===== config.mk =====
export PLATFORM = ihp-sg13g2
export DESIGN_NAME = mem_port_arbiter_flat
export DESIGN_NICKNAME = d
export VERILOG_FILES = /design/src/rtl/mem_port_arbiter_if.sv /design/src/rtl/mem_port_arbiter.sv /design/src/flat_wrapper.sv
export SDC_FILE = /design/constraint.sdc
export NUM_CORES = 1
export LEC_CHECK = 0
export ABC_AREA = 1
export BUFFER_PORTS_ARGS = -buffer_cell sg13g2_buf_2
export CORE_MARGIN = 22
export CORE_UTILIZATION = 48
export CTS_BUF_LIST = sg13g2_buf_4 sg13g2_buf_8 sg13g2_buf_16
export CTS_CLUSTER_DIAMETER = 60
export DETAILED_ROUTE_END_ITERATION = 8
export PLACE_DENSITY = 0.94
export SKIP_CTS_REPAIR_TIMING = 1
export SYNTH_ARGS = -nofsm -noshare
export SYNTH_HDL_FRONTEND = slang
export SYNTH_SLANG_ARGS = --single-unit

===== constraint.sdc =====
create_clock -name clk -period 1.6 [get_ports clk]
set_input_delay 0.08 -clock clk [delete_from_list [all_inputs] [get_ports clk]]
set_output_delay 0.08 -clock clk [all_outputs]
set_load 0.05 [all_outputs]

===== src/rtl/mem_port_arbiter_if.sv =====
// Bundle of the fetch, load/store, memory and halt signals around mem_port_arbiter.
// master: arbiter side; slave: requester/memory environment side.
interface mem_port_arbiter_if #(
  parameter int unsigned ADDR_W = 32,
  parameter int unsigned DATA_W = 32
);
  logic              if_req;
  logic [ADDR_W-1:0] if_addr;
  logic              if_gnt;
  logic              if_rvalid;
  logic [DATA_W-1:0] if_rdata;

  logic              d_req;
  logic              d_we;
  logic [2:0]        d_size;
  logic [ADDR_W-1:0] d_addr;
  logic [DATA_W-1:0] d_wdata;
  logic              d_gnt;
  logic              d_rvalid;
  logic [DATA_W-1:0] d_rdata;

  logic              mem_req;
  logic              mem_we;
  logic [2:0]        mem_size;
  logic [ADDR_W-1:0] mem_addr;
  logic [DATA_W-1:0] mem_wdata;
  logic              mem_rvalid;
  logic [DATA_W-1:0] mem_rdata;

  logic              halt_req;
  logic              halted;

  modport master (
    input  if_req, if_addr, d_req, d_we, d_size, d_addr, d_wdata,
           mem_rvalid, mem_rdata, halt_req,
    output if_gnt, if_rvalid, if_rdata, d_gnt, d_rvalid, d_rdata,
           mem_req, mem_we, mem_size, mem_addr, mem_wdata, halted
  );

  modport slave (
    output if_req, if_addr, d_req, d_we, d_size, d_addr, d_wdata,
           mem_rvalid, mem_rdata, halt_req,
    input  if_gnt, if_rvalid, if_rdata, d_gnt, d_rvalid, d_rdata,
           mem_req, mem_we, mem_size, mem_addr, mem_wdata, halted
  );
endinterface


===== src/rtl/mem_port_arbiter.sv =====
// Single-outstanding memory port arbiter between fetch and load/store, with halt drain.
// Define ARB_RR_EN for round-robin on contested requests; default is fixed D-over-IF priority.
module mem_port_arbiter #(
  parameter int unsigned ADDR_W = 32,
  parameter int unsigned DATA_W = 32
) (
  input logic clk,
  input logic rst_n,
  mem_port_arbiter_if.master bus
);
  typedef enum logic [1:0] {IDLE, ISSUE, WAIT} state_t;
  typedef enum logic {OWN_IF, OWN_D} owner_t;

  state_t            state, state_n;
  owner_t            owner, owner_n;
  logic              we_q, we_n;
  logic [2:0]        size_q, size_n;
  logic [ADDR_W-1:0] addr_q, addr_n;
  logic [DATA_W-1:0] wdata_q, wdata_n;
  logic              halted_q, halted_n;
  logic              pick_d;
  logic              go;
`ifdef ARB_RR_EN
  owner_t            last_winner, last_winner_n;
`endif

  always_ff @(posedge clk or negedge rst_n) begin
    if (!rst_n) begin
      state    <= IDLE;
      owner    <= OWN_IF;
      we_q     <= 1'b0;
      size_q   <= '0;
      addr_q   <= '0;
      wdata_q  <= '0;
      halted_q <= 1'b0;
`ifdef ARB_RR_EN
      last_winner <= OWN_IF;
`endif
    end else begin
      state    <= state_n;
      owner    <= owner_n;
      we_q     <= we_n;
      size_q   <= size_n;
      addr_q   <= addr_n;
      wdata_q  <= wdata_n;
      halted_q <= halted_n;
`ifdef ARB_RR_EN
      last_winner <= last_winner_n;
`endif
    end
  end

  always_comb begin
    state_n  = state;
    owner_n  = owner;
    we_n     = we_q;
    size_n   = size_q;
    addr_n   = addr_q;
    wdata_n  = wdata_q;
    halted_n = (state == IDLE) && bus.halt_req;
    go       = (state == IDLE) && !bus.halt_req && (bus.d_req || bus.if_req);
`ifdef ARB_RR_EN
    // Contested: grant whoever did not win the previous contest.
    pick_d        = bus.d_req && (!bus.if_req || (last_winner == OWN_IF));
    last_winner_n = last_winner;
    if (go && bus.d_req && bus.if_req)
      last_winner_n = pick_d ? OWN_D : OWN_IF;
`else
    pick_d = bus.d_req;
`endif

    unique case (state)
      IDLE: begin
        if (go) begin
          state_n = ISSUE;
          if (pick_d) begin
            owner_n = OWN_D;
            we_n    = bus.d_we;
            size_n  = bus.d_size;
            addr_n  = bus.d_addr;
            wdata_n = bus.d_wdata;
          end else begin
            owner_n = OWN_IF;
            we_n    = 1'b0;
            size_n  = 3'b010;
            addr_n  = bus.if_addr;
          end
        end
      end
      ISSUE: state_n = WAIT;
      WAIT:  if (bus.mem_rvalid) state_n = IDLE;
      default: state_n = IDLE;
    endcase
  end

  assign bus.mem_req   = (state == ISSUE);
  assign bus.mem_we    = we_q;
  assign bus.mem_size  = size_q;
  assign bus.mem_addr  = addr_q;
  assign bus.mem_wdata = wdata_q;
  assign bus.if_gnt    = (state == ISSUE) && (owner == OWN_IF);
  assign bus.d_gnt     = (state == ISSUE) && (owner == OWN_D);
  assign bus.if_rvalid = (state == WAIT) && bus.mem_rvalid && (owner == OWN_IF);
  assign bus.d_rvalid  = (state == WAIT) && bus.mem_rvalid && (owner == OWN_D);
  assign bus.if_rdata  = bus.mem_rdata;
  assign bus.d_rdata   = bus.mem_rdata;
  assign bus.halted    = halted_q;
endmodule


===== src/flat_wrapper.sv =====
// flat-port wrapper written by rule: the top's interface ports become plain ports
module mem_port_arbiter_flat 
#(
  parameter int unsigned ADDR_W = 32,
  parameter int unsigned DATA_W = 32
)
  (clk, rst_n, bus_if_req, bus_if_addr, bus_d_req, bus_d_we, bus_d_size, bus_d_addr, bus_d_wdata, bus_mem_rvalid, bus_mem_rdata, bus_halt_req, bus_if_gnt, bus_if_rvalid, bus_if_rdata, bus_d_gnt, bus_d_rvalid, bus_d_rdata, bus_mem_req, bus_mem_we, bus_mem_size, bus_mem_addr, bus_mem_wdata, bus_halted);
  mem_port_arbiter_if #(.ADDR_W(ADDR_W), .DATA_W(DATA_W)) bus_i ();
  input logic clk;
  input logic rst_n;
  input wire logic [$bits(bus_i.if_req)-1:0] bus_if_req;
  input wire logic [$bits(bus_i.if_addr)-1:0] bus_if_addr;
  input wire logic [$bits(bus_i.d_req)-1:0] bus_d_req;
  input wire logic [$bits(bus_i.d_we)-1:0] bus_d_we;
  input wire logic [$bits(bus_i.d_size)-1:0] bus_d_size;
  input wire logic [$bits(bus_i.d_addr)-1:0] bus_d_addr;
  input wire logic [$bits(bus_i.d_wdata)-1:0] bus_d_wdata;
  input wire logic [$bits(bus_i.mem_rvalid)-1:0] bus_mem_rvalid;
  input wire logic [$bits(bus_i.mem_rdata)-1:0] bus_mem_rdata;
  input wire logic [$bits(bus_i.halt_req)-1:0] bus_halt_req;
  output wire logic [$bits(bus_i.if_gnt)-1:0] bus_if_gnt;
  output wire logic [$bits(bus_i.if_rvalid)-1:0] bus_if_rvalid;
  output wire logic [$bits(bus_i.if_rdata)-1:0] bus_if_rdata;
  output wire logic [$bits(bus_i.d_gnt)-1:0] bus_d_gnt;
  output wire logic [$bits(bus_i.d_rvalid)-1:0] bus_d_rvalid;
  output wire logic [$bits(bus_i.d_rdata)-1:0] bus_d_rdata;
  output wire logic [$bits(bus_i.mem_req)-1:0] bus_mem_req;
  output wire logic [$bits(bus_i.mem_we)-1:0] bus_mem_we;
  output wire logic [$bits(bus_i.mem_size)-1:0] bus_mem_size;
  output wire logic [$bits(bus_i.mem_addr)-1:0] bus_mem_addr;
  output wire logic [$bits(bus_i.mem_wdata)-1:0] bus_mem_wdata;
  output wire logic [$bits(bus_i.halted)-1:0] bus_halted;
  assign bus_i.if_req = bus_if_req;
  assign bus_i.if_addr = bus_if_addr;
  assign bus_i.d_req = bus_d_req;
  assign bus_i.d_we = bus_d_we;
  assign bus_i.d_size = bus_d_size;
  assign bus_i.d_addr = bus_d_addr;
  assign bus_i.d_wdata = bus_d_wdata;
  assign bus_i.mem_rvalid = bus_mem_rvalid;
  assign bus_i.mem_rdata = bus_mem_rdata;
  assign bus_i.halt_req = bus_halt_req;
  assign bus_if_gnt = bus_i.if_gnt;
  assign bus_if_rvalid = bus_i.if_rvalid;
  assign bus_if_rdata = bus_i.if_rdata;
  assign bus_d_gnt = bus_i.d_gnt;
  assign bus_d_rvalid = bus_i.d_rvalid;
  assign bus_d_rdata = bus_i.d_rdata;
  assign bus_mem_req = bus_i.mem_req;
  assign bus_mem_we = bus_i.mem_we;
  assign bus_mem_size = bus_i.mem_size;
  assign bus_mem_addr = bus_i.mem_addr;
  assign bus_mem_wdata = bus_i.mem_wdata;
  assign bus_halted = bus_i.halted;
  mem_port_arbiter #(.ADDR_W(ADDR_W), .DATA_W(DATA_W)) u_core (.clk(clk), .rst_n(rst_n), .bus(bus_i));
endmodule

Word level (Yosys, flattened, before mapping)
Index checks and enable logic that the tools add are counted.
{"block": "op_classes", "n_mux": 7, "reduce_logical": 14, "n_bitwise": 1, "n_eq_ne": 4}
{"op": "$mux W32", "count": 1}
{"op": "$logic_and A1 B1 Y1", "count": 8}
{"op": "$pmux W2 S3", "count": 1}
{"op": "$mux W2", "count": 2}
{"op": "$reduce_and A2 Y1", "count": 2}
{"op": "$mux W3", "count": 1}
{"op": "$reduce_and A3 Y1", "count": 1}
{"op": "$eq A2 B1 Y1 const B", "count": 1}
{"op": "$eq A2 B2 Y1 const B", "count": 1}
{"op": "$logic_not A2 Y1", "count": 1}
{"op": "$mux W1", "count": 2}
{"op": "$ne A2 B1 Y1 const B", "count": 1}
{"op": "$ne A2 B2 Y1 const B", "count": 1}
{"op": "$logic_not A1 Y1", "count": 1}
{"op": "$logic_or A1 B1 Y1", "count": 1}
{"op": "$not A1 Y1", "count": 1}
{"block": "word_totals", "ff_bits": 72, "wordCells": 33}

Logic depth before layout (Yosys ltp)
Gate-level depths: netlist (run 1).
{"block": "depth", "word_depth": 5, "mapped_depth": 7, "ltp_nobuf": 5}

Worst setup path after synthesis (run 1)
OpenSTA, ideal clock, no wires.
{"block": "synth_timing", "path_type": "flip-flop to output port", "startpoint": "register u_core.state[0]", "endpoint": "output bus_d_gnt", "arrival_ps": 1064, "path_slack_ps": 456, "path_stages_with_launch": 5, "cell_sequence": "dfrbpq_1 > inv_1 > nor2_1 > inv_1 > nor2_1"}
{"block": "synth_between", "elab_chain_len": 2}
{"item": "start: declaration", "line": "mem_port_arbiter.sv:14", "rtl": "state_t state, state_n;"}
{"item": "start signal: assignment", "line": "mem_port_arbiter.sv:40", "rtl": "state <= state_n;"}
{"item": "$eq A2 B1 Y1"}
{"item": "via bus_mem_req", "line": "flat_wrapper.sv:27", "rtl": "output wire logic [$bits(bus_i.mem_req)-1:0] bus_mem_req;"}
{"item": "$logic_and A1 B1 Y1", "line": "mem_port_arbiter.sv:102", "rtl": "assign bus.d_gnt = (state == ISSUE) && (owner == OWN_D);"}
{"item": "end: declaration", "line": "flat_wrapper.sv:24", "rtl": "output wire logic [$bits(bus_i.d_gnt)-1:0] bus_d_gnt;"}
The timed path passes the listed nets, and every way through them passes these cells.

Final worst setup path (run 1)
{"block": "layout_timing", "startpoint": "register u_core.state[1]", "endpoint": "register u_core.wdata_q[24], in the netlist u_core.bus.mem_wdata[24]"}
{"block": "layout_between", "elab_chain_len": 4}
{"item": "$logic_not A2 Y1 *", "line": "mem_port_arbiter.sv:61, mem_port_arbiter.sv:72"}
{"item": "$logic_and A1 B1 Y1 (2 in series)", "line": "mem_port_arbiter.sv:61", "rtl": "go = (state == IDLE) && !bus.halt_req && (bus.d_req || bus.if_req);"}
{"item": "$reduce_and A3 Y1 (no source line) *"}
{"item": "end signal: assignment", "line": "mem_port_arbiter.sv:45", "rtl": "wdata_q <= wdata_n;"}
{"item": "end: declaration", "line": "mem_port_arbiter.sv:19", "rtl": "logic [DATA_W-1:0] wdata_q, wdata_n;"}
Every way passes the cells marked *; elsewhere a longest branch is shown, timed or not.
A chain may end at the register's enable or synchronous reset.

==> metrics.yaml, run 1 <==
wl_per_cell_um: 28.4
synth.net_count: 622
overflow: 0
vias_per_cell: 5.65
clk_path_buf_depth: 2
synth_flop_cell: "dfrbpq_1"
cts.sinks: 72
crit_required_ns: 1.93
start_kind: "register"
yosysSeqAreaShare: 0.521
taps: 0
drive_above_1_share: 0.266
ant_nets: 0
synthXorXnorAreaFrac: 0
synthTopCellsByArea: "dfrbpq_1 (52%), nand2_1 (22%), buf_1 (7.1%), nand3_1 (4.7%), o21ai_1 (4.4%)"
synth_comb_area_leader: "simple AND/OR/NAND/NOR gates"
io_buffers: 179
num_rows: 31
ff2ff_setup_slack_ns: 0.16
timing.rr.start: "u_core.state[1]"
die_h_um: 163
core_area_um2: 13900
worst_slew_pin_slew_ns: 0.317
syn_inst: 484
reg2reg_to: "u_core.bus.mem_wdata[24]"
final_net_count: 885
slew_violations: 0
power_uw: 8300
grt_pass1_wl_um: 25300
crit_start: "u_core.state[1]"
cts_tree: "done"
grt_pass1_vias: 3474
highest_layer: "Metal4"
start_util: 0.487
pin_count: 276
synth_simple_gate_area_frac: 0.285
muxShareOfSynthArea: 0
die_x_um: 163
synth_compound_area_frac: 0.0442
tns_ns: 0
wl_metal3_um: 7300
fanout_violations: 1
finClkSkew_ns: 0.00463
timing.final.ws_setup_ns: 0.164
antenna_found_initial: 0
wl_metal2_um: 12100
gp_congestion: 0.563
clk_pin_slew_worst_paths_ns: 0.03
worstSkewPairLatency_ns: 0.45
dpl.hpwl_um: 14000
holdPathEnd: "u_core.bus.mem_wdata[25]"
dpl_worst_slack_ns: 0.473
setup_viol: 0
rr_worst_depth: 6
dieArea_um2: 26500
critPathMaxFanout: 8
power_density_nw_per_um2: 794
wl_um: 21400
cts_made_buffers: 17
synth.ff_latch_count: 72
vias: 4258
synthTopCellsByCount: "nand2_1 (205), dfrbpq_1 (72), buf_1 (66)"
synth_most_common_cell: "nand2_1"
rsz0062_at_grt: "false"
firstDrtPassIters: 4
yosysUniqueCellTypes: 16
gr-usage-all-layers: 0.0868
status: "finished, violations left"
yosysWarnings: 1
min_path_cells: 4
synthToLayoutAreaGrowth_pct: 54.5
drv_cap: 0
violations: "max-fanout violations"
antennaDiodeCount: 0
drt_iter0_markers: 319
htree_levels: 4
grt_max_degree: 17
avgSynthCellArea_um2: 14.0
synth_top_cell_by_area: "dfrbpq_1"
cts_root_buffer: "buf_4"
whs_ns: 0.0135
synth_top_area_frac: 0.521
crit_path_end_kind: "register"
min_from: "bus_d_req"
route.detailed.drc: 0
finalCriticalPeriod_ns: 1.44
peakVddDrop_mv: 14.8
min-delay-path-class: "in -> reg"
min_period_over_period: 0.898
syn_area_um2: 6770
final-hold-violation-count: 0
metal4_length_um: 1920
max_freq_mhz: 696
arrival_ns: 1.76
maxSlewHeadroom: 0.874
path_class: "reg -> reg"
p_leak_uw: 0.327
==> state kept, by name, summed over array words and instances, names as in the netlist <==
| register | count |
|---|---|
| u_core.bus.mem_we | 1 |
| u_core.state | 2 |
| u_core.bus.halted | 1 |
| u_core.bus.mem_wdata | 32 |
| u_core.bus.mem_size | 3 |
| u_core.bus.mem_addr | 32 |
| u_core.owner | 1 |
==> worst max-delay path, stage by stage, from the launching register on <==
cell and delay, ns:
dfrbpq_1 0.22, nor3_2 0.18, buf_1 0.22, buf_1 0.18, nand3_1 0.10, nand2_1 0.06, dlygate4sd3_1 0.36
==> cells in the final DEF, fill, tap and decap left out <==
cell and n:
nand2b_1 1, nor2_1 5, nand2b_2 1, nor3_2 1, dfrbpq_1 72, dlygate4sd3_1 107
nand2_2 1, buf_4 1, nor2_2 1, nand2_1 205, buf_16 16, inv_1 45
nor3_1 3, buf_2 179, nand3_1 35, buf_1 47, o21ai_1 33
==> cells by family after synthesis <==
group           Yosys count
flops                    72
compound gates           33
buf+inv                 126
simple gates            253
==> worst max path at each step <==
stage,to,cells after the start
global placement,u_core.bus.mem_addr[21],7
finish,u_core.bus.mem_wdata[24],6
detailed placement,u_core.bus.mem_addr[21],7
global route,u_core.bus.mem_wdata[24],6
floorplan,bus_d_gnt,4
CTS,bus_if_gnt,5
==> metrics by stage <==
step	instance area, um2	util	cells
floorplan	6770	-	484
global placement	7920	0.570	621
detailed placement	7920	0.570	621
CTS	8710	0.627	646
global route	10500	0.753	753
finish	10500	0.753	753
==> report_power, final <==
part           internal [uW]  total [uW]  switching [uW]
Clock                   1540        2150             617
Combinational            803        2580            1780
Sequential              3320        3560             240
==> layout make-up <==
type | instances | area (um2)
clock buffers | 17 | 740
clock inverters | 8 | 43.5
fillers | 554 | 3440
inverters | 37 | 201
multi-input cells | 286 | 2230
flip-flops and latches | 72 | 3530
repair buffers | 333 | 3710
==> metal layers <==
metal / GRT usage / vias up
Metal2: 0.244 / 1959
Metal1: - / 2014
Metal3: 0.112 / 285
Metal5: 0 / -
Metal4: 0.00852 / 0
No activity file was read; power rests on OpenSTA's default activity.
==> run 2, diff against run 1 <==
--- a/config.mk
+++ b/config.mk
@@ -5,14 +5,14 @@
 export SDC_FILE = /design/constraint.sdc
 export NUM_CORES = 1
 export LEC_CHECK = 0
-export ABC_AREA = 1
+export ABC_AREA = 0
 export BUFFER_PORTS_ARGS = -buffer_cell sg13g2_buf_2
 export CORE_MARGIN = 22
-export CORE_UTILIZATION = 48
+export CORE_UTILIZATION = 43
 export CTS_BUF_LIST = sg13g2_buf_4 sg13g2_buf_8 sg13g2_buf_16
 export CTS_CLUSTER_DIAMETER = 60
 export DETAILED_ROUTE_END_ITERATION = 8
-export PLACE_DENSITY = 0.94
+export PLACE_DENSITY = 0.88
 export SKIP_CTS_REPAIR_TIMING = 1
 export SYNTH_ARGS = -nofsm -noshare
 export SYNTH_HDL_FRONTEND = slang
==> constraint.sdc (replaced) <==
create_clock -name clk -period 1.5 [get_ports clk]
set_input_delay 0.075 -clock clk [delete_from_list [all_inputs] [get_ports clk]]
set_output_delay 0.075 -clock clk [all_outputs]
set_load 0.05 [all_outputs]
==> run 2 against run 1 <==
Against the previous run: the flow finishes with violations (negative hold slack, max-fanout violations); sequential share of layout area is 2.0 points higher; sequential cell count is the same; non-clock buffer count shrank 19; clock power increased by 7%; global-route usage fell by 1.5 points; die area rose by 3.4%; largest cell class unchanged; highest routed layer unchanged.
==> metrics.yaml, run 2 <==
htree_levels: 4
max_freq_mhz: 716
wl_um: 18400
synth_comb_area_leader: "multiplexers"
drv_cap: 0
syn_inst: 273
slew_violations: 0
io_buffers: 179
yosysSeqAreaShare: 0.556
antenna_found_initial: 0
path_cells: "nor3_2 -> and2_1 -> buf_1 -> a22oi_1 -> dlygate4sd3_1"
clk_pin_slew_worst_paths_ns: 0.03
start_kind: "register"
drive_above_1_share: 0.385
violations: "negative hold slack, max-fanout violations"
synth_flop_cell: "dfrbpq_1"
fillers: 556
grt_pass1_vias: 2763
maxSlewHeadroom: 0.870
clk_path_buf_depth: 2
gp_congestion: 0.585
synthToLayoutAreaGrowth_pct: 55.4
antennaDiodeCount: 0
syn_area_um2: 6340
ant_nets: 0
final_net_count: 669
synthTopCellsByCount: "mux2_1 (92), dfrbpq_1 (72), buf_1 (66)"
synthTopCellsByArea: "dfrbpq_1 (56%), mux2_1 (26%), buf_1 (7.5%), buf_16 (4.3%), mux2_2 (1.3%)"
synth.ff_latch_count: 72
critPathMaxFanout: 8
crit_path_end_kind: "register"
synth_top_area_frac: 0.556
metal4_length_um: 227
min_period_over_period: 0.931
vias_per_cell: 5.40
cts_tree: "done"
worstSkewPairLatency_ns: 0.45
dieArea_um2: 27400
die_x_um: 165
dpl_worst_slack_ns: 0.325
grt_pass1_wl_um: 21000
taps: 0
pin_count: 276
holdPathEnd: "u_core.bus.mem_addr[31]"
grt_max_degree: 17
muxShareOfSynthArea: 0.276
multi_input_comb_area_um2: 1940
rr_worst_depth: 5
min_from: "bus_d_addr[31]"
wl_metal2_um: 10200
synth_compound_area_frac: 0.00943
peakVddDrop_mv: 19.8
cts_root_buffer: "buf_4"
finClkSkew_ns: 0.00309
status: "finished, violations left"
synth_most_common_cell: "mux2_1"
final_common_cell: "buf_2"
synth_top_cell_by_area: "dfrbpq_1"
final_cell_mix: "buf_2 (182), dlygate4sd3_1 (102), mux2_1 (92)"
timing.rr.start: "u_core.state[1]"
power_density_nw_per_um2: 935
ff2ff_setup_slack_ns: 0.10
p_leak_uw: 0.388
wl_per_cell_um: 34.3
seqCellArea_um2: 3530
vias: 2898
min-delay-path-class: "in -> reg"
tns_ns: 0
yosysWarnings: 1
die_h_um: 165
arrival_ns: 1.73
dpl.hpwl_um: 12300
timing.final.ws_setup_ns: 0.104
cts_made_buffers: 17
avgSynthCellArea_um2: 23.2
whs_ns: -0.0768
setup_viol: 0
synth_simple_gate_area_frac: 0.0212
reg2reg_to: "u_core.bus.mem_size[1]"
route.detailed.drc: 0
rsz0062_at_grt: "false"
crit_required_ns: 1.83
finalCriticalPeriod_ns: 1.40
synthXorXnorAreaFrac: 0
synth.net_count: 411
yosysUniqueCellTypes: 19
worst_slew_pin_slew_ns: 0.325
gr-usage-all-layers: 0.0721
firstDrtPassIters: 4
final-hold-violation-count: 1
num_rows: 31
path_class: "reg -> reg"
start_util: 0.448
cpMaxStageDelayCell: "dlygate4sd3_1"
overflow: 0
fanout_violations: 1
cts.sinks: 72
slowest_delay_ns: 0.40
drt_iter0_markers: 116
core_area_um2: 14200
min_path_cells: 3
wl_metal3_um: 7960
## run 2: routing by layer
layer	global-route usage	share of wire	up-vias
Metal3	0.128	0.43	41
Metal2	0.164	0.56	1409
Metal4	0.000339	0.012	0
Metal5	0	0	-
Metal1	-	-	1448
## run 2: logic make-up after synthesis
kind of cell / count (synthesis)
compound gates: 6
buf+inv: 85
flops: 72
mux: 96
simple gates: 14
## run 2: how the worst max path moves through the flow
stage	startpoint	to	slack, ns	depth (start not counted)
after floorplan	u_core.state[1]	u_core.bus.mem_wdata[11]	0.58	5
after global placement	u_core.state[1]	u_core.bus.mem_wdata[28]	0.38	5
after detailed placement	u_core.state[1]	u_core.bus.mem_wdata[25]	0.33	5
after CTS	u_core.state[1]	u_core.bus.mem_wdata[27]	0.30	5
after global routing	u_core.state[1]	u_core.bus.mem_size[1]	0.03	5
final	u_core.state[1]	u_core.bus.mem_size[1]	0.10	5
## run 2: final cells by class
cell class	instances	share of cell area
clock buffer	17	0.0751
inverter	10	0.00681
timing repair buffer	314	0.359
clock inverter	8	0.00442
multi-input combinational	116	0.197
sequential	72	0.358
## run 2: power breakdown
part,internal (uW),switching (uW)
logic,1130,1870
registers,3620,296
clock network,1640,670
total,6390,2830
## run 2: through the flow
step	cell area, um2	utilization	power [uW]	cells
2_1_floorplan	6340	-	6000	273
3_3_place_gp	7410	0.523	6620	410
3_5_place_dp	7410	0.523	6670	410
4_1_cts	8200	0.578	8990	435
5_1_grt	9860	0.696	9530	537
6_report	9860	0.696	9220	537
## run 2: worst max-delay path: cells and delay by family (launching register included)
kind            cells  cell delay (ns)
simple gates        2             0.34
flops               1             0.21
compound gates      1             0.13
buf+inv             2             0.61
==> run 3, diff against run 2 <==
--- a/config.mk
+++ b/config.mk
@@ -7,12 +7,11 @@
 export LEC_CHECK = 0
 export ABC_AREA = 0
 export BUFFER_PORTS_ARGS = -buffer_cell sg13g2_buf_2
-export CORE_MARGIN = 22
-export CORE_UTILIZATION = 43
+export CORE_UTILIZATION = 30
 export CTS_BUF_LIST = sg13g2_buf_4 sg13g2_buf_8 sg13g2_buf_16
 export CTS_CLUSTER_DIAMETER = 60
 export DETAILED_ROUTE_END_ITERATION = 8
-export PLACE_DENSITY = 0.88
+export PLACE_DENSITY = 0.66
 export SKIP_CTS_REPAIR_TIMING = 1
 export SYNTH_ARGS = -nofsm -noshare
 export SYNTH_HDL_FRONTEND = slang
==> run 3 against run 2 <==
Against the previous run: non-clock buffer count shrank 68; utilization shrank 27 points; die area grew 19%; the run ends with max-fanout violations unresolved; via count shrank 15%; final cell count shrank 13%; critical path depth grew 1; routed wire length shrank 19%; critical path type is now in -> reg; sequential cell count is the same; maximum frequency grew 13%; power shrank 2.9%; register-to-register slack gained 0.18 ns; worst hold slack gained 0.087 ns.
==> metrics.yaml, run 3 (same netlist as run 2, synthesis figures left out) <==
final_cell_mix: "buf_2 (185), mux2_1 (92), dfrbpq_1 (72)"
htree_levels: 4
wl_metal2_um: 7760
vias_per_cell: 5.25
cts.sinks: 72
wl_per_cell_um: 31.6
path_class: "in -> reg"
grt_pass1_vias: 2770
die_x_um: 180
finalNonFillerCells: 469
finClkSkew_ns: 0.00784
overflow: 0
highest_layer: "Metal4"
arrival_ns: 1.40
firstDrtPassIters: 4
wl_um: 14800
ant_nets: 0
min_period_over_period: 0.821
drt_iter0_markers: 87
wl_metal3_um: 6900
tns_ns: 0
dpl.hpwl_um: 11300
dp.cells: 406
finalCriticalPeriod_ns: 1.23
critPathMaxFanout: 8
rsz0062_at_grt: "false"
cts_tree: "done"
final_common_cell: "buf_2"
slowest_delay_ns: 0.37
route.detailed.drc: 0
taps: 0
fillers: 1239
drv_cap: 0
final_net_count: 601
gp_congestion: 0.580
dieArea_um2: 32600
start_util: 0.305
io_buffers: 179
pin_count: 276
worst_slew_pin_slew_ns: 0.238
grt_pass1_wl_um: 20200
clk_pin_slew_worst_paths_ns: 0.03
cpMaxStageDelayCell: "dlygate4sd3_1"
path_buf_inv: 3
maxSlewHeadroom: 0.905
crit_family: "buffers and inverters"
path_cells: "dlygate4sd3_1 -> buf_2 -> nor3_2 -> and2_1 -> buf_1 -> mux2_1"
antenna_found_initial: 0
crit_required_ns: 1.67
worstSkewPairLatency_ns: 0.29
antennaDiodeCount: 0
start_kind: "input port"
peakVddDrop_mv: 10.8
final-hold-violation-count: 0
p_leak_uw: 0.829
power_density_nw_per_um2: 1010
num_rows: 38
setup_viol: 0
drive_above_1_share: 0.450
slew_violations: 0
core_area_um2: 20800
metal4_length_um: 168
synthToLayoutAreaGrowth_pct: 39.0
vias: 2464
die_h_um: 180
clk_path_buf_depth: 2
cts_root_buffer: "buf_8"
min-delay-path-class: "in -> async"
cts_made_buffers: 17
gr-usage-all-layers: 0.0570
max_freq_mhz: 812
grt_max_degree: 17
fanout_violations: 1
violations: "max-fanout violations"
crit_path_end_kind: "register"
status: "finished, violations left"
run 3: cell types whose count changed in the layout (fill, tap and decap cells not counted), sizes merged:
cell and delta:
buf -4, dlygate4sd3 -64
run 3: metrics by stage:
stage / instance area (um2) / worst slack (ns) / utilization / hold slack [ns] / total power, uW
after global routing: 8820 / 0.154 / 0.424 / 0.00212 / 9280
after floorplan: 6340 / 0.580 / - / 0.157 / 6000
final: 8820 / 0.268 / 0.424 / 0.0106 / 8950
after detailed placement: 7410 / 0.269 / 0.356 / 0.150 / 6650
after CTS: 8200 / 0.248 / 0.394 / -0.0830 / 8970
after global placement: 7410 / 0.304 / 0.356 / 0.150 / 6620
run 3: area by class of cell:
cell class	instances	area (um2)	share of cell area
repair buffers	246	2490	0.282
flip-flops and latches	72	3530	0.400
inverters	10	67.1	0.00761
clock buffers	17	749	0.0850
clock inverters	8	43.5	0.00494
multi-input cells	116	1940	0.220
run 3: final timing paths:
check                                            start                  endpoint  slack [ns]  cells past startpoint
worst max-delay path                      bus_halt_req  u_core.bus.mem_wdata[16]        0.27                      6
worst min-delay path                             rst_n    u_core.bus.mem_size[1]        0.01                      1
worst max register to register         u_core.state[1]  u_core.bus.mem_wdata[16]        0.28                      4
worst min register to register  u_core.bus.mem_size[1]    u_core.bus.mem_size[1]        0.28                      2
max in group asynchronous                        rst_n  u_core.bus.mem_wdata[15]        1.05                      3
min in group clk                        bus_d_addr[10]   u_core.bus.mem_addr[10]        0.06                      3
run 3: report_power, final:
group / total [uW] / internal (uW) / switching, uW
clock network: 2270 / 1610 / 663
registers: 3900 / 3620 / 272
logic: 2780 / 1020 / 1770
run 3: layer usage:
layer   global-route usage  vias to the layer above
Metal1                   -                     1314
Metal5                   0                        -
Metal4             0.00220                        0
Metal3               0.101                       36
Metal2               0.127                     1114
run 3: worst reg2reg max path, delay by kind of cell (launching register included):
family	cells	stage delay [ns]
muxes	1	0.21
buffers and inverters	1	0.25
and+or+nand+nor	2	0.44
DFF	1	0.20
